This run uses the IHP SG13G2 PDK with a modified .lib file. The gates' delay, capacitance and power values were changed, so the results differ from those of the original IHP SG13G2. The other PDK files (.lef, .gds, wire RC) are unchanged.

<file path="src/rtl/saturn_rstk_arbiter.sv">
// Saturn 8-entry return stack with a fixed-priority arbiter for jump, RTN, exec-unit and debugger access.
// After reset every entry is cleared, one per enabled cycle, before any request is granted.
module saturn_rstk_arbiter #(
    parameter int DEPTH = 8,
    parameter int WIDTH = 20,
    localparam int PTR_W = $clog2(DEPTH)
) (
    input  logic             i_clk,
    input  logic             i_reset,
    input  logic             i_clk_en,
    input  logic             i_jmp_push_req,
    input  logic [WIDTH-1:0] i_jmp_push_data,
    output logic             o_jmp_push_ack,
    input  logic             i_rtn_pop_req,
    output logic             o_rtn_pop_ack,
    output logic [WIDTH-1:0] o_rtn_pop_data,
    input  logic             i_exu_req,
    input  logic             i_exu_push,
    input  logic [WIDTH-1:0] i_exu_data,
    output logic             o_exu_ack,
    output logic [WIDTH-1:0] o_exu_data,
    input  logic             i_dbg_req,
    input  logic [PTR_W-1:0] i_dbg_idx,
    output logic             o_dbg_ack,
    output logic [WIDTH-1:0] o_dbg_data,
    output logic             o_busy,
    output logic [PTR_W-1:0] o_ptr,
    output logic [PTR_W:0]   o_depth
);

    typedef enum logic {INIT, IDLE} state_t;

    localparam logic [PTR_W-1:0] ONE  = PTR_W'(1);
    localparam logic [PTR_W-1:0] LAST = PTR_W'(DEPTH - 1);
    localparam logic [PTR_W:0]   DONE = (PTR_W + 1)'(1);
    localparam logic [PTR_W:0]   FULL = (PTR_W + 1)'(DEPTH);

    state_t           state, state_next;
    logic [WIDTH-1:0] mem [DEPTH];
    logic [PTR_W-1:0] ptr, init_cnt, ptr_inc, ptr_dec;
    logic [PTR_W:0]   depth;
    logic             grant_jmp, grant_rtn, grant_exu, grant_dbg;
    logic             do_push, do_pop, empty, init_step;
    logic [WIDTH-1:0] push_data, pop_val, dbg_val;

    assign ptr_inc   = ptr + ONE;
    assign ptr_dec   = ptr - ONE;
    assign empty     = (depth == '0);
    assign init_step = (state == INIT) && i_clk_en;
    assign do_push   = grant_jmp | (grant_exu & i_exu_push);
    assign do_pop    = grant_rtn | (grant_exu & ~i_exu_push);
    assign push_data = grant_jmp ? i_jmp_push_data : i_exu_data;
    assign pop_val   = empty ? '0 : mem[ptr];
    assign dbg_val   = mem[ptr - i_dbg_idx];

    assign o_busy  = (state == INIT);
    assign o_ptr   = ptr;
    assign o_depth = depth;

    always_ff @(posedge i_clk) begin
        if (i_reset) state <= INIT;
        else         state <= state_next;
    end

    // A requester whose ack is currently high is skipped so a held level request is not granted twice.
    always_comb begin
        state_next = state;
        grant_jmp  = 1'b0;
        grant_rtn  = 1'b0;
        grant_exu  = 1'b0;
        grant_dbg  = 1'b0;
        case (state)
            INIT: if (i_clk_en && init_cnt == LAST) state_next = IDLE;
            IDLE: begin
                if (i_clk_en) begin
                    if (i_jmp_push_req && !o_jmp_push_ack)  grant_jmp = 1'b1;
                    else if (i_rtn_pop_req && !o_rtn_pop_ack) grant_rtn = 1'b1;
                    else if (i_exu_req && !o_exu_ack)       grant_exu = 1'b1;
                    else if (i_dbg_req && !o_dbg_ack)       grant_dbg = 1'b1;
                end
            end
            default: state_next = INIT;
        endcase
    end

    always_ff @(posedge i_clk) begin
        if (!i_reset) begin
            if (init_step)              mem[init_cnt] <= '0;
            else if (do_push)           mem[ptr_inc]  <= push_data;
            else if (do_pop && !empty)  mem[ptr]      <= '0;
        end
    end

    always_ff @(posedge i_clk) begin
        if (i_reset) begin
            ptr            <= '1;
            depth          <= '0;
            init_cnt       <= '0;
            o_jmp_push_ack <= 1'b0;
            o_rtn_pop_ack  <= 1'b0;
            o_exu_ack      <= 1'b0;
            o_dbg_ack      <= 1'b0;
            o_rtn_pop_data <= '0;
            o_exu_data     <= '0;
            o_dbg_data     <= '0;
        end else begin
            o_jmp_push_ack <= grant_jmp;
            o_rtn_pop_ack  <= grant_rtn;
            o_exu_ack      <= grant_exu;
            o_dbg_ack      <= grant_dbg;
            if (init_step) init_cnt <= init_cnt + ONE;
            // Pushing onto a full stack wraps over the oldest entry; depth stays saturated.
            if (do_push) begin
                ptr <= ptr_inc;
                if (depth != FULL) depth <= depth + DONE;
            end
            if (do_pop && !empty) begin
                ptr   <= ptr_dec;
                depth <= depth - DONE;
            end
            if (grant_rtn)                o_rtn_pop_data <= pop_val;
            if (grant_exu && !i_exu_push) o_exu_data     <= pop_val;
            if (grant_dbg)                o_dbg_data     <= dbg_val;
        end
    end

endmodule

</file>
<file path="config.mk">
export PLATFORM = ihp-sg13g2
export DESIGN_NAME = saturn_rstk_arbiter
export DESIGN_NICKNAME = d
export VERILOG_FILES = /design/src/rtl/saturn_rstk_arbiter.sv
export SDC_FILE = /design/constraint.sdc
export NUM_CORES = 1
export LEC_CHECK = 0
export BUFFER_PORTS_ARGS = -buffer_cell sg13g2_buf_2
export CAP_MARGIN = 20
export CORE_ASPECT_RATIO = 1.2
export CORE_MARGIN = 20
export CORE_UTILIZATION = 28
export CTS_CLUSTER_SIZE = 6
export DETAILED_ROUTE_END_ITERATION = 10
export LIB_FILES = /design/modified/sg13g2_stdcell_typ_1p20V_25C.lib
export PLACE_DENSITY = 0.51
export RECOVER_POWER = 100
export SYNTH_ARGS = -nofsm -noshare
export SYNTH_HDL_FRONTEND = slang
export SYNTH_SLANG_ARGS = --single-unit
</file>
<file path="constraint.sdc">
create_clock -name i_clk -period 8.14 [get_ports i_clk]
set_input_delay 0 -clock i_clk [delete_from_list [all_inputs] [get_ports i_clk]]
set_output_delay 0 -clock i_clk [all_outputs]
set_load 0.01 [all_outputs]
</file>
<file path="ihp-sg13g2_excerpts/config.mk">
# Excerpt of ihp-sg13g2/config.mk
# The design's config.mk overrides what is set with ?=.
export DONT_USE_CELLS += \
sg13g2_lgcp_1 \
sg13g2_sighold \
sg13g2_slgcp_1 \
sg13g2_dfrbp_2
export IO_PLACER_V ?= Metal2
export IO_PLACER_H ?= Metal3
export CORE_MARGIN ?= 17.5
export PLACE_DENSITY ?= 0.65
export MIN_ROUTING_LAYER    ?= Metal2
export MAX_ROUTING_LAYER    ?= Metal5
</file>
<file path="ihp-sg13g2_excerpts/tech.lef">
# Excerpt of ihp-sg13g2/lef/sg13g2_tech.lef
LAYER Metal1
  TYPE ROUTING ;
  DIRECTION HORIZONTAL ;
  PITCH 0.42 ;
  WIDTH 0.16 ;
END Metal1
LAYER Metal2
  TYPE ROUTING ;
  DIRECTION VERTICAL ;
  PITCH 0.48 ;
  WIDTH 0.20 ;
END Metal2
LAYER Metal3
  TYPE ROUTING ;
  DIRECTION HORIZONTAL ;
  PITCH 0.42 ;
  WIDTH 0.20 ;
END Metal3
LAYER Metal4
  TYPE ROUTING ;
  DIRECTION VERTICAL ;
  PITCH 0.48 ;
  WIDTH 0.20 ;
END Metal4
LAYER Metal5
  TYPE ROUTING ;
  DIRECTION HORIZONTAL ;
  PITCH 0.42 ;
  WIDTH 0.20 ;
END Metal5
# Excerpt of ihp-sg13g2/lef/sg13g2_stdcell.lef
SITE CoreSite
  CLASS CORE ;
  SIZE 0.48 BY 3.78 ;
END CoreSite
</file>
<file path="ihp-sg13g2_excerpts/setRC.tcl">
# Excerpt of ihp-sg13g2/setRC.tcl
# Resistance in kohm and capacitance in pF, per um of wire. Final timing uses extracted values instead.
set_layer_rc -layer Metal2 -resistance 2.53519E-03 -capacitance 1.69121E-04
set_layer_rc -layer Metal3 -resistance 1.54329E-03 -capacitance 1.82832E-04
set_layer_rc -layer Metal4 -resistance 6.31424E-04 -capacitance 1.66454E-04
set_layer_rc -layer Metal5 -resistance 6.84051E-04 -capacitance 8.57431E-05
set_wire_rc -signal -resistance 2.07259E-03 -capacitance 1.73072E-04
set_wire_rc -clock -resistance 2.48603E-03 -capacitance 1.44812E-04
</file>
<file path="ihp-sg13g2_excerpts/modified/cells.lib">
/* modified .lib (not the original values) */
/* Excerpt of the modified library that the flow read. Cells: for some kinds of gate, the type with
   the most total area after synthesis (run 1). It also covers part of the worst setup path after
   synthesis (run 1). Delay tables are given for some arcs of that path, cut to the rows and columns
   near its slews and loads. Where several tables fit an arc's edges, the slowest sets its delay;
   tables that set no delay on this path are left out. Further tables are examples, with their first
   few index points only. Everything else is left out. */
/* /design/modified/sg13g2_stdcell_typ_1p20V_25C.lib (modified) */
library (sg13g2_stdcell_typ_1p20V_25C) {
  delay_model : table_lookup;
  capacitive_load_unit (1,pf);
  leakage_power_unit : "1pW";
  time_unit : "1ns";
  voltage_unit : "1V";
  nom_voltage : 1.2;
  power_lut_template (POWER_7x7ds1) {
    variable_1 : input_transition_time;
    variable_2 : total_output_net_capacitance;
  }
  lu_table_template (TIMING_DELAY_7x7ds1) {
    variable_1 : input_net_transition;
    variable_2 : total_output_net_capacitance;
  }
  power_lut_template (passive_POWER_7x1ds1) {
    variable_1 : input_transition_time;
  }
  cell (sg13g2_a21oi_1) {
    area : 9.072;
    cell_leakage_power : 115.622;
    pin (Y) {
      direction : "output";
      function : "!((A1*A2)+B1)";
      timing () {
        related_pin : "A2";
        timing_sense : negative_unate;
        timing_type : combinational;
        cell_fall (TIMING_DELAY_7x7ds1) {
          index_1 ("0.0966, 0.174");
          index_2 ("0.001, 0.0234");
          values ( \
            "0.121842, 0.294979", \
            "0.153646, 0.349311" \
          );
        }
      }
      internal_power () {
        related_pin : "B1";
        rise_power (POWER_7x7ds1) {
          index_1 ("0.0186, 0.0966");
          index_2 ("0.001, 0.0234");
          values ( \
            "0.0029985, 0.00359676", \
            "0.00291902, 0.00326401" \
          );
        }
      }
    }
    pin (A1) {
      direction : "input";
      capacitance : 0.00328517;
      rise_capacitance : 0.00325465;
      fall_capacitance : 0.00331569;
    }
    pin (A2) {
      direction : "input";
      capacitance : 0.00332394;
      rise_capacitance : 0.00337444;
      fall_capacitance : 0.00327344;
    }
    pin (B1) {
      direction : "input";
      capacitance : 0.00313734;
      rise_capacitance : 0.00321419;
      fall_capacitance : 0.00306049;
    }
  }
  cell (sg13g2_and2_1) {
    area : 9.072;
    cell_leakage_power : 86.6943;
    pin (X) {
      direction : "output";
      function : "(A*B)";
      timing () {
        related_pin : "A";
        timing_sense : positive_unate;
        timing_type : combinational;
        cell_rise (TIMING_DELAY_7x7ds1) {
          index_1 ("0.0186, 0.0966");
          index_2 ("0.001, 0.0234, 0.039");
          values ( \
            "0.0689494, 0.140485, 0.185936", \
            "0.102427, 0.174975, 0.220347" \
          );
        }
      }
    }
    pin (A) {
      direction : "input";
      capacitance : 0.00231373;
      rise_capacitance : 0.00231538;
      fall_capacitance : 0.00231207;
    }
    pin (B) {
      direction : "input";
      capacitance : 0.00230787;
      rise_capacitance : 0.00235644;
      fall_capacitance : 0.00225929;
    }
  }
  cell (sg13g2_buf_1) {
    area : 7.2576;
    cell_leakage_power : 125.761;
    pin (X) {
      direction : "output";
      function : "A";
    }
    pin (A) {
      direction : "input";
      capacitance : 0.00196915;
      rise_capacitance : 0.00199468;
      fall_capacitance : 0.00194362;
    }
  }
  cell (sg13g2_buf_8) {
    area : 23.5872;
    pin (X) {
      direction : "output";
      function : "A";
      timing () {
        related_pin : "A";
        timing_sense : positive_unate;
        timing_type : combinational;
        cell_rise (TIMING_DELAY_7x7ds1) {
          index_1 ("0.174, 0.3294, 0.6408");
          index_2 ("0.001, 0.1872, 0.312");
          values ( \
            "0.223542, 0.367144, 0.449593", \
            "0.290765, 0.442802, 0.524585", \
            "0.383451, 0.553549, 0.634002" \
          );
        }
      }
    }
    pin (A) {
      direction : "input";
      capacitance : 0.00745223;
      rise_capacitance : 0.0075767;
      fall_capacitance : 0.00732777;
    }
  }
  cell (sg13g2_dfrbpq_1) {
    area : 48.9888;
    cell_leakage_power : 398.202;
    pin (Q) {
      direction : "output";
      function : "IQ";
      timing () {
        related_pin : "CLK";
        timing_sense : non_unate;
        timing_type : rising_edge;
        cell_fall (TIMING_DELAY_7x7ds1) {
          index_1 ("0.0186, 0.0966");
          index_2 ("0.001, 0.0234");
          values ( \
            "0.180513, 0.244668", \
            "0.224516, 0.288818" \
          );
        }
      }
    }
    pin (CLK) {
      direction : "input";
      capacitance : 0.00243732;
      rise_capacitance : 0.00261303;
      fall_capacitance : 0.00223232;
      internal_power () {
        rise_power (passive_POWER_7x1ds1) {
          index_1 ("0.0186, 0.0966, 0.174");
          values ( \
            "0.0154655, 0.0149247, 0.0149617" \
          );
        }
      }
    }
    pin (D) {
      direction : "input";
      capacitance : 0.00124927;
      rise_capacitance : 0.00124039;
      fall_capacitance : 0.00125815;
    }
    pin (RESET_B) {
      direction : "input";
      capacitance : 0.00447626;
      rise_capacitance : 0.004485;
      fall_capacitance : 0.00446897;
    }
    ff (IQ,IQN) {
      clear : "RESET_B'";
      clocked_on : "CLK";
      next_state : "D";
    }
  }
  cell (sg13g2_inv_1) {
    area : 5.4432;
    cell_leakage_power : 44.7323;
    pin (Y) {
      direction : "output";
      function : "!(A)";
      timing () {
        related_pin : "A";
        timing_sense : negative_unate;
        timing_type : combinational;
        cell_rise (TIMING_DELAY_7x7ds1) {
          index_1 ("0.0186, 0.0966, 0.174");
          index_2 ("0.001, 0.0234, 0.039");
          values ( \
            "0.034343, 0.141778, 0.213989", \
            "0.0665218, 0.212723, 0.287811", \
            "0.082597, 0.26892, 0.352766" \
          );
        }
      }
    }
    pin (A) {
      direction : "input";
      capacitance : 0.00237998;
      rise_capacitance : 0.00242294;
      fall_capacitance : 0.00233704;
    }
  }
  cell (sg13g2_mux2_1) {
    area : 18.144;
    cell_leakage_power : 177.364;
    pin (X) {
      direction : "output";
      function : "(!S*A0)+(S*A1)";
      timing () {
        related_pin : "S";
        timing_sense : negative_unate;
        timing_type : combinational;
        when : "(A0 * !A1)";
        cell_fall (TIMING_DELAY_7x7ds1) {
          index_1 ("0.0186, 0.0966");
          index_2 ("0.001, 0.0234");
          values ( \
            "0.20098, 0.296792", \
            "0.249388, 0.345096" \
          );
        }
      }
      internal_power () {
        related_pin : "S";
        rise_power (POWER_7x7ds1) {
          index_1 ("0.0186, 0.0966, 0.174");
          index_2 ("0.001, 0.0234, 0.039");
          values ( \
            "0.0110737, 0.011538, 0.0115715", \
            "0.0109622, 0.011403, 0.0114743", \
            "0.0109242, 0.0112786, 0.0113537" \
          );
        }
      }
    }
    pin (A0) {
      direction : "input";
      capacitance : 0.00208541;
      rise_capacitance : 0.00211726;
      fall_capacitance : 0.00205356;
    }
    pin (A1) {
      direction : "input";
      capacitance : 0.00216346;
      rise_capacitance : 0.00219518;
      fall_capacitance : 0.00213174;
    }
    pin (S) {
      direction : "input";
      capacitance : 0.00378773;
      rise_capacitance : 0.00382244;
      fall_capacitance : 0.00375302;
    }
  }
  cell (sg13g2_nand2_1) {
    area : 7.2576;
    cell_leakage_power : 70.6837;
    pin (Y) {
      direction : "output";
      function : "!(A*B)";
      timing () {
        related_pin : "A";
        timing_sense : negative_unate;
        timing_type : combinational;
        cell_rise (TIMING_DELAY_7x7ds1) {
          index_1 ("0.0186, 0.0966, 0.174");
          index_2 ("0.001, 0.0234");
          values ( \
            "0.0256713, 0.0981521", \
            "0.0493873, 0.14635", \
            "0.0612226, 0.184538" \
          );
        }
      }
    }
    pin (A) {
      direction : "input";
      capacitance : 0.00282821;
      rise_capacitance : 0.00286909;
      fall_capacitance : 0.00278734;
    }
    pin (B) {
      direction : "input";
      capacitance : 0.00291856;
      rise_capacitance : 0.00303411;
      fall_capacitance : 0.002803;
    }
  }
  cell (sg13g2_nor2_1) {
    area : 7.2576;
    pin (Y) {
      direction : "output";
      function : "!(A+B)";
      timing () {
        related_pin : "B";
        timing_sense : negative_unate;
        timing_type : combinational;
        cell_fall (TIMING_DELAY_7x7ds1) {
          index_1 ("0.0966, 0.174, 0.3294, 0.6408");
          index_2 ("0.001, 0.0234, 0.039");
          values ( \
            "0.0630669, 0.17488, 0.229499", \
            "0.0796337, 0.225069, 0.289354", \
            "0.100549, 0.300116, 0.382967", \
            "0.127493, 0.409946, 0.522791" \
          );
        }
      }
    }
    pin (A) {
      direction : "input";
      capacitance : 0.00352719;
      rise_capacitance : 0.00349413;
      fall_capacitance : 0.00356025;
    }
    pin (B) {
      direction : "input";
      capacitance : 0.00338611;
      rise_capacitance : 0.00347161;
      fall_capacitance : 0.00330059;
    }
  }
  cell (sg13g2_nor2b_1) {
    area : 9.072;
    cell_leakage_power : 105.509;
    pin (Y) {
      direction : "output";
      function : "!(A+!B_N)";
    }
    pin (A) {
      direction : "input";
      capacitance : 0.00339124;
      rise_capacitance : 0.00347696;
      fall_capacitance : 0.00330551;
    }
    pin (B_N) {
      direction : "input";
      capacitance : 0.00262848;
      rise_capacitance : 0.00266351;
      fall_capacitance : 0.00259346;
    }
  }
  cell (sg13g2_nor4_2) {
    area : 21.7728;
    pin (Y) {
      direction : "output";
      function : "!(A+B+C+D)";
      timing () {
        related_pin : "B";
        timing_sense : negative_unate;
        timing_type : combinational;
        cell_rise (TIMING_DELAY_7x7ds1) {
          index_1 ("0.0186, 0.0966");
          index_2 ("0.001, 0.0468");
          values ( \
            "0.155347, 0.556565", \
            "0.192387, 0.595546" \
          );
        }
      }
    }
    pin (A) {
      direction : "input";
      capacitance : 0.0066803;
      rise_capacitance : 0.00660313;
      fall_capacitance : 0.00675746;
    }
    pin (B) {
      direction : "input";
      capacitance : 0.00663191;
      rise_capacitance : 0.00661178;
      fall_capacitance : 0.00665202;
    }
    pin (C) {
      direction : "input";
      capacitance : 0.00657959;
      rise_capacitance : 0.00661217;
      fall_capacitance : 0.00654701;
    }
    pin (D) {
      direction : "input";
      capacitance : 0.00641941;
      rise_capacitance : 0.00663367;
      fall_capacitance : 0.00620514;
    }
  }
  cell (sg13g2_o21ai_1) {
    area : 9.072;
    cell_leakage_power : 111.443;
    pin (Y) {
      direction : "output";
      function : "!((A1+A2)*B1)";
      timing () {
        related_pin : "B1";
        timing_sense : negative_unate;
        timing_type : combinational;
        when : "(!A1 * A2)";
        cell_rise (TIMING_DELAY_7x7ds1) {
          index_1 ("0.0186, 0.0966");
          index_2 ("0.001, 0.0234");
          values ( \
            "0.032502, 0.12879", \
            "0.0619901, 0.182597" \
          );
        }
      }
    }
    pin (A1) {
      direction : "input";
      capacitance : 0.00360756;
      rise_capacitance : 0.00370667;
      fall_capacitance : 0.00350844;
    }
    pin (A2) {
      direction : "input";
      capacitance : 0.00357444;
      rise_capacitance : 0.00377447;
      fall_capacitance : 0.00337442;
    }
    pin (B1) {
      direction : "input";
      capacitance : 0.0034343;
      rise_capacitance : 0.00353059;
      fall_capacitance : 0.00333801;
    }
  }
  cell (sg13g2_or3_1) {
    area : 12.7008;
    cell_leakage_power : 117.046;
    pin (X) {
      direction : "output";
      function : "(A+B+C)";
      timing () {
        related_pin : "A";
        timing_sense : positive_unate;
        timing_type : combinational;
        cell_rise (TIMING_DELAY_7x7ds1) {
          index_1 ("0.0186, 0.0966, 0.174");
          index_2 ("0.001, 0.0234, 0.039");
          values ( \
            "0.0948979, 0.19433, 0.258583", \
            "0.155, 0.255011, 0.319206", \
            "0.195861, 0.297478, 0.361617" \
          );
        }
      }
    }
    pin (A) {
      direction : "input";
      capacitance : 0.0022051;
      rise_capacitance : 0.00221409;
      fall_capacitance : 0.00219611;
    }
    pin (B) {
      direction : "input";
      capacitance : 0.00214849;
      rise_capacitance : 0.00217972;
      fall_capacitance : 0.00211725;
    }
    pin (C) {
      direction : "input";
      capacitance : 0.00204262;
      rise_capacitance : 0.00212448;
      fall_capacitance : 0.00196076;
    }
  }
  cell (sg13g2_tiehi) {
    area : 7.2576;
    cell_leakage_power : 67.3567;
    pin (L_HI) {
      direction : "output";
      function : "1";
    }
  }
  cell (sg13g2_xnor2_1) {
    area : 14.5152;
    cell_leakage_power : 175.29;
    pin (Y) {
      direction : "output";
      function : "!(A^B)";
      timing () {
        related_pin : "A";
        timing_sense : non_unate;
        timing_type : combinational;
        cell_rise (TIMING_DELAY_7x7ds1) {
          index_1 ("0.0186, 0.0966");
          index_2 ("0.001, 0.0234, 0.039");
          values ( \
            "0.0669072, 0.22929, 0.339907", \
            "0.100783, 0.268857, 0.379921" \
          );
        }
      }
    }
    pin (A) {
      direction : "input";
      capacitance : 0.00522826;
      rise_capacitance : 0.00525913;
      fall_capacitance : 0.0051974;
    }
    pin (B) {
      direction : "input";
      capacitance : 0.00473213;
      rise_capacitance : 0.00475194;
      fall_capacitance : 0.00471232;
    }
  }
}
</file>
The following results are with the modified .lib, not the original.
== Cells and area after synthesis (run 1), for the excerpt's cell types ==
{| class="wikitable"
|+ Cells by type
! library cell !! count !! area of all instances (sq um)
|-
| dfrbpq_1 || 238 || 11659.3
|-
| mux2_1 || 168 || 3048.2
|-
| a21oi_1 || 187 || 1696.5
|-
| nor2b_1 || 99 || 898.1
|-
| buf_1 || 76 || 551.6
|-
| nor2_1 || 56 || 406.4
|-
| nand2_1 || 55 || 399.2
|-
| o21ai_1 || 33 || 299.4
|-
| xnor2_1 || 13 || 188.7
|-
| buf_8 || 6 || 141.5
|-
| nor4_2 || 3 || 65.3
|-
| inv_1 || 7 || 38.1
|-
| and2_1 || 4 || 36.3
|-
| or3_1 || 2 || 25.4
|-
| tiehi || 1 || 7.3
|-
| other types (17) || 158 || 3295.0
|-
| all cells || 1106 || 22756.2
|}

== Slew, load and delay along the worst setup path after synthesis (run 1) ==
OpenSTA, ideal clock, no wires.

* Kind: register to register
* Clock arrival at the launching flip-flop: 0.0000 ns

{| class="wikitable"
|+ Arc by arc
! library cell !! arc !! edges !! input transition (ns) !! load capacitance (pF) !! arc delay (ns) !! output arrival (ns)
|-
| dfrbpq_1 || CLK -> Q || rise -> fall || 0.0000 || 0.0122 || 0.2022 || 0.2022
|-
| buf_2 || A -> X || fall -> fall || 0.0547 || 0.0232 || 0.2039 || 0.4061
|-
| nor4_2 || B -> Y || fall -> rise || 0.0919 || 0.0179 || 0.3391 || 0.7452
|-
| nor2_1 || B -> Y || rise -> fall || 0.3192 || 0.0033 || 0.1196 || 0.8649
|-
| o21ai_1 || B1 -> Y || fall -> rise || 0.0949 || 0.0023 || 0.0684 || 0.9333
|-
| buf_2 || A -> X || rise -> rise || 0.0875 || 0.0243 || 0.2368 || 1.1701
|-
| a21oi_1 || A2 -> Y || rise -> fall || 0.1173 || 0.0059 || 0.1692 || 1.3393
|-
| a21o_1 || B1 -> X || fall -> fall || 0.1168 || 0.0022 || 0.2223 || 1.5616
|-
| buf_2 || A -> X || fall -> fall || 0.0454 || 0.0154 || 0.1759 || 1.7375
|-
| nor3_1 || B -> Y || fall -> rise || 0.0706 || 0.0152 || 0.3143 || 2.0518
|-
| buf_8 || A -> X || rise -> rise || 0.3399 || 0.0382 || 0.3244 || 2.3762
|-
| mux2_1 || S -> X || rise -> fall || 0.0872 || 0.0013 || 0.2447 || 2.6209
|}

* Arrival time: 2.6209 ns
* Required time: 7.9882 ns
* Slack: 5.3673 ns

The following results are with the modified .lib, not the original.
==> results.toml, run 1 <==
[run_status]
status = "finished, final reports clean"

[sta]
hold_viol_final = 0
finClkSkew_ps = 9.001
min_period_over_period_pct = 56.17
clock.fmax_ghz = 0.2187
slew_viol_final = 0
finalCriticalPeriod_ps = 4572
rsz0062_at_grt = "no"
setup_viol = 0
drv_fanout = 0
relSlewSlack_pct = 62.20
finalSetupTns_ps = 0
tightest_slew_ps = 947.9

[clock_tree]
clock_path_buffers = 3
htreeDepth = 3
clock-root-buffer = "buf_16"
cts_resized = 0
insertion_delay_ps = 550
cts_tree = "done"
clock_sinks = 238
clk_pin_slew_ps = 40
cts_buffers = 49

[yosys]
synth_comb_area_leader = "multiplexers"
synth_compound_area_share_pct = 8.946
synthMuxAreaShare_pct = 23.44
syn-cell-area_mm2 = 0.02276
ys_top_cells_by_area = "dfrbpq_1, mux2_1, mux4_1"
yosysUniqueCellTypes = 32
synth-simple-area-share_pct = 11.22
synth_xor_xnor_area_share_pct = 0.8930
synth_seq_cells = 238
syn_inst = 1106
synth.top_cell.area_share_pct = 51.24
synthFlopType = "dfrbpq_1"
synth_top_cell_by_area = "dfrbpq_1"
ys_seq_area_share_pct = 51.24
synth.avg_cell_area_um2 = 20.58
synth_warnings = 1

[global_routing]
grt_pass1_wl_um = 73320
grt_max_degree = 9
grt_pass1_vias = 9582
grt_use_total_pct = 6.137
antenna_found_initial = 0
grt.overflow.total = 0

[die]
dieArea_mm2 = 0.1058
core_mm2 = 0.07951
rows = 81
die_y_um = 352.3
start_util_pct = 28.62
io_pins = 123
nWellTaps = 0
die_x_um = 300.2

[setup_path]
reg2reg_depth = 9
slowest_stage = "dlygate4sd3_1"
r2r-start = "o_jmp_push_ack$_SDFF_PP0_"
cpPeakStageDelay_ps = 650
arrival_ps = 4970
cp.depth = 11
cp-start-kind = "input port"
path_buf_inv = 4
rrSetupSlack_ps = 3700
worstSetupPathType = "in2reg"
cp_max_fo = 8
worst_r2r_endpoint = "mem[4][6]$_DFFE_PP_"
cpLargestDelayFamily = "buffers and inverters"
path_cells = "dlygate4sd3_1 -> buf_1 -> nor2b_1 -> nor3_1 -> o21ai_1 -> a21oi_1 -> a21oi_1 -> or3_1 -> buf_1 -> buf_1 -> mux2_1"
cp-end-kind = "flop"
critPathRequiredTime_ps = 8540
cp_common_cell = "buf_1"

[hold_path]
hp-start = "i_exu_push"
worstHoldEndpoint = "o_exu_data[8]$_SDFFE_PP0P_"
hold_depth = 5
hold_class = "in2reg"

[power]
internal_power_mw = 3.333
p_per_area_mw_per_mm2 = 135.3
p_sw_mw = 0.4029
combPwrFrac_pct = 2.1
power_frac_clock_pct = 39.0
switching_share_pct = 10.77
p_seq_share_pct = 58.9
ir_drop_v = 0.001597
p_leak_nw = 3844

[placed_design]
dpl.hpwl_um = 37910
dp.cells = 1477
place.gp.congestion = 0.5034
port_buffers = 122

[routing]
wl_per_cell_um = 32.17
wl_metal4_um = 427
dr_total_vias = 8983
highest_layer = "Metal5"
wl_metal2_um = 23660
drt_iter0_drc = 345
routed-wl-metal3_um = 25210
drt_pass1_iterations = 4
routed_via_density = 5.860
drc = 0
wl_um = 49320
ant_nets = 0

[finish]
finalNonFillerCells = 1533
areaGrowthSynthToFinish_pct = 21.51
nets = 1585
drive_above_1_share_pct = 6.458
diodes = 0

[run]
cap_violations = 0
## worst reg2reg max path: stages (launching register included)
cell and delay [ps]:
dfrbpq_1 230, nor2b_1 390, nor3_1 310, o21ai_1 490
a21oi_1 340, a21oi_1 430, or3_1 540, buf_1 620
buf_1 600, mux2_1 360
## cell type report
cell class | instances | area, µm²
fill | 5024 | 51860
sequential | 238 | 11660
multi-input combinational | 759 | 10110
clock buffer | 49 | 2223
timing repair buffer | 241 | 1889
tie | 238 | 1727
inverter | 7 | 38.10
clock inverter | 1 | 7.258
## worst max-delay path by stage
stage | slack [ps] | end | startpoint
floorplan | 5370 | mem[2][0]$_DFFE_PP_ | o_depth[1]$_SDFFE_PP0P_
global placement | 4030 | mem[4][13]$_DFFE_PP_ | o_jmp_push_ack$_SDFF_PP0_
detailed placement | 3810 | mem[4][9]$_DFFE_PP_ | o_jmp_push_ack$_SDFF_PP0_
CTS | 3720 | mem[4][10]$_DFFE_PP_ | i_jmp_push_req
global route | 3250 | mem[4][7]$_DFFE_PP_ | i_jmp_push_req
finish | 3570 | mem[4][6]$_DFFE_PP_ | i_jmp_push_req
## power by group through the flow
stage | Clock (mW) | Sequential [mW] | Combinational, mW
finish | 1.46 | 2.20 | 0.0790
global route | 1.52 | 2.20 | 0.0867
CTS | 1.47 | 2.20 | 0.0781
detailed placement | 0 | 2.23 | 0.0761
global placement | 0 | 2.23 | 0.0754
floorplan | 0 | 2.23 | 0.0550
## cells in the mapped netlist (2+ instances only)
cell type  number
inv_1           7
nor3_1         47
dfrbpq_1      238
or3_1           2
nand3b_1        3
o21ai_1        33
nor2b_1        99
nand2b_1        7
nand2_1        55
mux4_1         60
buf_1          76
and2_1          4
nand4_1         3
xnor2_1        13
nor4_2          3
nor2_1         56
nor4_1          2
nand3_1         8
buf_8           6
buf_2           8
mux2_1        168
buf_4          11
a21o_1          2
a21oi_1       187
## stage by stage
stage / setup WS (ps) / util, % / cell area [µm²] / total power [mW] / hold WS (ps)
finish: 3568 / 34.78 / 27650 / 3.740 / 183.5
global route: 3254 / 34.78 / 27650 / 3.806 / 163.1
detailed placement: 3810 / 32.04 / 25480 / 2.310 / 265.3
floorplan: 5367 / - / 24480 / 2.288 / 132.1
global placement: 4034 / 32.04 / 25480 / 2.309 / 259.0
CTS: 3715 / 34.97 / 27810 / 3.751 / 106.9
## kinds of logic (layout without fill, tap and decap cells)
kind of cell,count (synthesis),in the layout
buffers and inverters,108,298
xor gates and xnor gates,14,14
other,1,238
AOI/OAI and AO/OA,223,223
muxes,228,228
and+or+nand+nor,294,294
DFF,238,238
## registers in the layout, summed over array words and instances, names as in the netlist, 3 cells and up, named ones only
signal	count
o_dbg_data	20
o_rtn_pop_data	20
mem	160
o_exu_data	20
o_ptr	3
o_depth	4
init_cnt	3
## routing by layer
layer,vias to the layer above,track usage (%)
Metal1,4811,-
Metal2,4081,13.44
Metal3,87,11.26
Metal4,4,0.008126
Metal5,-,0
## repair_timing
item / CTS / global route
endpoints found under the hold margin: 11 / 0
setup buffers: 0 / 0
hold buffers: 6 / 0
## cell usage in the layout, fill, tap and decap left out
| cell type | netlist | layout |
|---|---|---|
| dfrbpq_1 | 238 | 238 |
| tiehi | 1 | 238 |
| buf_1 | 76 | 188 |
| a21oi_1 | 187 | 187 |
| mux2_1 | 168 | 168 |
| nor2b_1 | 99 | 99 |
| mux4_1 | 60 | 60 |
| nor2_1 | 56 | 56 |
| nand2_1 | 55 | 55 |
| buf_16 | 0 | 49 |
| nor3_1 | 47 | 48 |
| buf_2 | 8 | 47 |
| o21ai_1 | 33 | 33 |
| xnor2_1 | 13 | 13 |
| nand3_1 | 8 | 8 |
| inv_1 | 7 | 7 |
| nand2b_1 | 7 | 7 |
| dlygate4sd3_1 | 0 | 6 |
| and2_1 | 4 | 4 |
| nand3b_1 | 3 | 3 |
| nor4_1 | 2 | 3 |
| nand4_1 | 3 | 3 |
| nor4_2 | 3 | 2 |
| a21o_1 | 2 | 2 |
| or3_1 | 2 | 2 |
| a221oi_1 | 1 | 1 |
| and4_1 | 1 | 1 |
| or4_1 | 1 | 1 |
| and3_1 | 1 | 1 |
| or2_1 | 1 | 1 |
| xor2_1 | 1 | 1 |
| inv_2 | 0 | 1 |
Power figures use the tool's default switching activity.
==> inputs of run 2 (changes only) <==
Settings changed: ABC_AREA set to 1, PLACE_DENSITY 0.51 to 0.52.
Clock period 8.14 ns to 3.98 ns, I/O delays scaled along.
The following results are with the modified .lib, not the original.
==> run 2 against run 1 <==
Net effect: cell count up 57%; synthesized cell count up 74%; global-route usage up 1.2 points; total power up 110%; sequential power up 100%; sequential share of layout area down 4.9 points; clock skew up 5.2 ps; die area up 15%; area after synthesis up 17%; combinational power rose to 3.1 times the previous value; wire length up 37%; critical path depth up 6; critical endpoint is now mem[4][8]$_DFFE_PP_; largest power group unchanged; highest routed layer unchanged.
==> results.toml, run 2 <==
[placed_design]
place.gp.congestion = 0.5068
dpl.hpwl_um = 54920
dpl_cell_area_mm2 = 0.02912
port_buffers = 122

[yosys]
synthMuxAreaShare_pct = 1.367
synth.avg_cell_area_um2 = 13.78
synthFlopType = "dfrbpq_1"
synth_seq_cells = 238
synth_compound_area_share_pct = 8.916
synth_comb_area_leader = "simple AND/OR/NAND/NOR gates"
syn_inst = 1926
synth_top_cell_by_area = "dfrbpq_1"
ys_top_cells_by_area = "dfrbpq_1, nand2_1, nand3_1"
synth_warnings = 1
synthMostInstantiatedCell = "nand2_1"
ys_seq_area_share_pct = 43.93
synth_xor_xnor_area_share_pct = 0.3282
yosysUniqueCellTypes = 27
syn-cell-area_mm2 = 0.02654
ys_top_cells_by_count = "nand2_1, nand3_1, dfrbpq_1"
synth.top_cell.area_share_pct = 43.93
synth-simple-area-share_pct = 34.58

[setup_path]
critPathRequiredTime_ps = 4400
worstSetupPathType = "in2reg"
slowest_stage = "dlygate4sd3_1"
endpoint = "mem[4][8]$_DFFE_PP_"
cpPeakStageDelay_ps = 650
worst_r2r_endpoint = "mem[4][8]$_DFFE_PP_"
r2r-start = "o_depth[0]$_SDFFE_PP0P_"
cp-start-kind = "input port"
reg2reg_depth = 11
cp-end-kind = "flop"
cp_common_cell = "nand2_1"
cp-startpoint = "i_clk_en"
rrSetupSlack_ps = 640
arrival_ps = 3880
cp_max_fo = 8
path_cells = "dlygate4sd3_1 -> buf_1 -> and2_1 -> and2_1 -> nand4_1 -> nand2_1 -> nand2_1 -> inv_1 -> nand2_1 -> nand3_1 -> nand2_1 -> nor2_2 -> buf_2 -> nand2_1 -> buf_1 -> nand2_2 -> nand2_1"

[die]
io_pins = 123
start_util_pct = 28.41
nWellTaps = 0
die_x_um = 321.1
core_mm2 = 0.09341
rows = 88
dieArea_mm2 = 0.1211
die_y_um = 377.3

[sta]
rsz0062_at_grt = "no"
finalSetupTns_ps = 0
setup_viol = 0
relSlewSlack_pct = 70.79
slew_viol_final = 0
min_period_over_period_pct = 86.96
finClkSkew_ps = 14.19
drv_fanout = 0
clock.fmax_ghz = 0.2889
tightest_slew_ps = 732.4
finalCriticalPeriod_ps = 3461
hold_viol_final = 0

[clock_tree]
insertion_delay_ps = 560
clock_sinks = 238
clk_pin_slew_ps = 50
clock_path_buffers = 3
clock-root-buffer = "buf_16"
cts_tree = "done"
htreeDepth = 3
cts_buffers = 49
cts_setup_buffers = 0

[power]
p_leak_nw = 4517
p_sw_mw = 0.9159
switching_share_pct = 11.83
ir_drop_v = 0.005224
internal_power_mw = 6.823
p_seq_share_pct = 58.2
combPwrFrac_pct = 3.2
power_frac_clock_pct = 38.7
p_per_area_mw_per_mm2 = 247.5

[hold_path]
hold_depth = 7
hold_class = "in2reg"

[finish]
postLayoutCellArea_mm2 = 0.03128
nets = 2456
mostFrequentLayoutCells = "nand2_1, nand3_1, buf_1, dfrbpq_1, tiehi"
drive_above_1_share_pct = 9.942
diodes = 0
areaGrowthSynthToFinish_pct = 17.86
top_register = "mem"
largest_reg_flops = 160
layout_commonest_cell = "nand2_1"

[routing]
dr_total_vias = 13530
wl_um = 67790
drt_pass1_iterations = 4
drt_iter0_drc = 731
routed_via_density = 5.628
ant_nets = 0
drc = 0
wl_per_cell_um = 28.20

[global_routing]
grt.overflow.total = 0
grt_max_degree = 9
grt_use_total_pct = 7.299
antenna_found_initial = 0
grt_pass1_wl_um = 101100
grt_pass1_vias = 13460

[run_status]
status = "finished, final reports clean"

[run]
cap_violations = 0
==> run 2: cell types whose count changed after synthesis, sizes merged, moves of 40 or more <==
| cell | delta |
|---|---|
| o21ai | +76 |
| nand2b | +79 |
| nand3 | +306 |
| a22oi | +41 |
| a21o | +40 |
| inv | +201 |
| nand2 | +557 |
| a21oi | -143 |
| nor3 | -47 |
| nor2 | -42 |
| mux4 | -60 |
| mux2 | -148 |
| nor2b | -78 |
==> run 2: worst min path at each step <==
stage	start	end	slack [ps]
3_5_place_dp	mem[2][11]$_DFFE_PP_	mem[2][11]$_DFFE_PP_	320
4_1_cts	i_exu_push	flop	50
5_1_grt	i_exu_push	flop	90
3_3_place_gp	mem[7][10]$_DFFE_PP_	mem[7][10]$_DFFE_PP_	320
2_1_floorplan	i_clk_en	init_cnt[0]$_SDFFE_PP0P_	170
6_report	i_exu_push	flop	100
==> run 2: logic make-up after synthesis <==
group / after synthesis
and+or+nand+nor: 1077
buffers and inverters: 348
DFF: 238
AOI/OAI and AO/OA: 236
muxes: 20
xor gates and xnor gates: 6
other: 1
==> run 2: area by class of cell <==
type                            count  area (µm²)
Fill cell                        6371       62120
Multi-Input combinational cell   1339       11960
Sequential cell                   238       11660
Timing Repair Buffer              331        2547
Clock buffer                       49        2223
Tie cell                          238        1727
Inverter                          208        1159
Clock inverter                      1       7.258
==> run 2: through the flow <==
stage / worst slack [ps] / hold slack [ps] / std cells / utilization [%] / total power, mW
finish: 518.9 / 98.98 / 2404 / 33.49 / 7.743
global route: 230.8 / 86.90 / 2404 / 33.49 / 7.901
CTS: 724.3 / 46.46 / 2404 / 33.67 / 7.767
detailed placement: 744.4 / 325.0 / 2348 / 31.18 / 4.805
global placement: 762.4 / 323.5 / 2348 / 31.18 / 4.804
floorplan: 1809 / 172.3 / 2163 / - / 4.753
==> run 2: repair_timing <==
action | CTS | global route
hold buffers | 6 | 0
hold endpoints to repair | 8 | 0
resized for setup | 0 | 0
==> run 2: critical path, delay by kind of cell <==
kind,cells,cell delay (ps)
and+or+nand+nor,12,1660
buffers and inverters,5,2200
==> run 2: per-layer routing <==
metal | up-vias | global-route usage (%) | routed length [µm]
Metal5 | - | 0 | 6
Metal4 | 4 | 0.06661 | 2406
Metal3 | 329 | 10.67 | 27340
Metal2 | 6113 | 19.34 | 38040
Metal1 | 7083 | - | -
==> run 2: power groups by stage <==
stage / logic, mW / registers, mW / clock network (mW)
CTS: 0.240 / 4.50 / 3.03
global route: 0.274 / 4.50 / 3.13
finish: 0.245 / 4.50 / 3.00
detailed placement: 0.236 / 4.57 / 0
global placement: 0.235 / 4.57 / 0
floorplan: 0.184 / 4.57 / 0
==> inputs of run 3 (changes only) <==
Settings changed: ABC_AREA 1 to not set, CELL_PAD_IN_SITES_DETAIL_PLACEMENT set to 0, CELL_PAD_IN_SITES_GLOBAL_PLACEMENT set to 2, PLACE_DENSITY 0.52 to 0.66.
The following results are with the modified .lib, not the original.
==> run 3 against run 2 <==
Net effect: final area decreased by 11%; maximum frequency shrank 5.9%; utilization increased by 1.5 points; sequential power hardly changed; register-to-register slack got worse by 260 ps; clock power about the same; critical path depth decreased by 7; critical path type unchanged; hold slack is essentially flat; die area fell by 13%; global-route usage decreased by 0.96 points; clock skew shrank 3.0 ps.
==> results.toml, run 3 (synthesis results as in run 1) <==
[power]
internal_power_mw = 6.817
power.total_mw = 7.652
p_leak_nw = 3819
switching_share_pct = 10.86
p_per_area_mw_per_mm2 = 275.2
ir_drop_v = 0.003685
power_frac_clock_pct = 39.0
combPwrFrac_pct = 2.1
p_sw_mw = 0.8314
p_seq_share_pct = 58.8

[global_routing]
grt_pass1_wl_um = 74840
grt_max_degree = 9
antenna_found_initial = 0
grt_pass1_vias = 9744
grt.overflow.total = 0
grt_use_total_pct = 6.339

[die]
io_pins = 123
rows = 81
nWellTaps = 0
dieArea_mm2 = 0.1058
start_util_pct = 28.62
die_y_um = 352.3
die_x_um = 300.2
core_mm2 = 0.07951

[setup_path]
arrival_ps = 4090
path_buf_inv = 3
cp-end-kind = "flop"
r2r-start = "o_jmp_push_ack$_SDFF_PP0_"
cp_max_fo = 8
cpPeakStageDelay_ps = 650
path_cells = "dlygate4sd3_1 -> buf_2 -> nor2b_1 -> nor3_1 -> o21ai_1 -> a21oi_1 -> a21oi_1 -> nand3b_1 -> buf_1 -> mux2_1"
rrSetupSlack_ps = 380
cp.depth = 10
critPathRequiredTime_ps = 4390
cpLargestDelayFamily = "buffers and inverters"
cp_common_cell = "a21oi_1"
worstSetupPathType = "in2reg"
slowest_stage = "dlygate4sd3_1"
cp-startpoint = "i_jmp_push_req"
worst_r2r_endpoint = "mem[0][5]$_DFFE_PP_"
endpoint = "mem[0][5]$_DFFE_PP_"
reg2reg_depth = 8
cp-start-kind = "input port"

[sta]
finalSetupTns_ps = 0
setup_viol = 0
finalCriticalPeriod_ps = 3677
hold_viol_final = 0
relSlewSlack_pct = 64.31
slew_viol_final = 0
finClkSkew_ps = 11.15
hold_slack_ps = 99.06
drv_fanout = 0
min_period_over_period_pct = 92.38
tightest_slew_ps = 894.8
clock.fmax_ghz = 0.2720
layout_setup_ws_ps = 303.2

[placed_design]
dpl.hpwl_um = 39070
dp.cells = 1488
dpl_cell_area_mm2 = 0.02558
place.gp.congestion = 0.5028
port_buffers = 122
place_ws_ps = 211.8

[finish]
final_core_util_pct = 34.97
diodes = 0
fillers = 5076
largest_reg_flops = 160
finalNonFillerCells = 1549
postLayoutCellArea_mm2 = 0.02781
mostFrequentLayoutCells = "dfrbpq_1, tiehi, buf_1, a21oi_1, mux2_1"
top_register = "mem"
nets = 1601
drive_above_1_share_pct = 7.553
areaGrowthSynthToFinish_pct = 22.19

[clock_tree]
cts_buffers = 49
cts_tree = "done"
clk_pin_slew_ps = 40
clock_sinks = 238
clock-root-buffer = "buf_16"
insertion_delay_ps = 570
htreeDepth = 3
clock_path_buffers = 3

[routing]
wl_per_cell_um = 32.77
wl_um = 50760
ant_nets = 0
drt_iter0_drc = 283
drc = 0
dr_total_vias = 8966
routed_via_density = 5.788
drt_pass1_iterations = 4

[run]
cap_violations = 0

[run_status]
status = "finished, final reports clean"

[hold_path]
hold_class = "in2reg"
[run 3: final cells by class]
class	instances	area [µm²]	share of cell area, %
tie cells	238	1727	6.212
repair buffers	257	2023	7.276
flip-flops and latches	238	11660	41.93
inverters	7	38.10	0.1370
clock buffers	49	2223	7.993
clock inverters	1	7.258	0.02610
multi-input cells	759	10130	36.42
[run 3: repair_timing]
action | 4_1_cts | 5_1_grt
resized for setup | 0 | 5
endpoints found under the hold margin | 9 | 0
hold buffers | 5 | 0
setup buffers | 0 | 6
setup endpoints to repair | 0 | 76
[run 3: worst reg2reg max path, stage delays in order, from the launching register on]
cell and delay [ps]:
dfrbpq_1 230, nor2b_1 360, nor3_1 300, o21ai_1 490
a21oi_1 330, a21oi_1 460, nand3b_1 450, buf_1 530
mux2_1 300
[run 3: per-layer routing]
| metal | wire (µm) | share of wire, % | GRT usage [%] |
|---|---|---|---|
| Metal5 | 0 | 0 | 0 |
| Metal4 | 185 | 0.36 | 0 |
| Metal3 | 25930 | 51 | 11.52 |
| Metal2 | 24640 | 49 | 14.04 |
[run 3: worst min path at each step]
stage / to / cells past startpoint / slack, ps / startpoint
2_1_floorplan: o_dbg_ack$_SDFF_PP0_ / 2 / 130 / i_dbg_req
3_5_place_dp: o_dbg_ack$_SDFF_PP0_ / 3 / 290 / i_dbg_req
5_1_grt: o_exu_data[17]$_SDFFE_PP0P_ / 5 / 40 / i_exu_push
4_1_cts: o_jmp_push_ack$_SDFF_PP0_ / 3 / 0.3 / i_reset
3_3_place_gp: o_dbg_ack$_SDFF_PP0_ / 3 / 300 / i_dbg_req
6_report: o_exu_data[17]$_SDFFE_PP0P_ / 5 / 100 / i_exu_push
[run 3: power groups by stage]
stage / sequential, mW / combinational (mW) / clock, mW
after CTS: 4.50 / 0.162 / 3.03
after detailed placement: 4.57 / 0.158 / 0
after floorplan: 4.57 / 0.112 / 0
after global placement: 4.57 / 0.159 / 0
final: 4.50 / 0.163 / 2.99
after global routing: 4.50 / 0.180 / 3.12
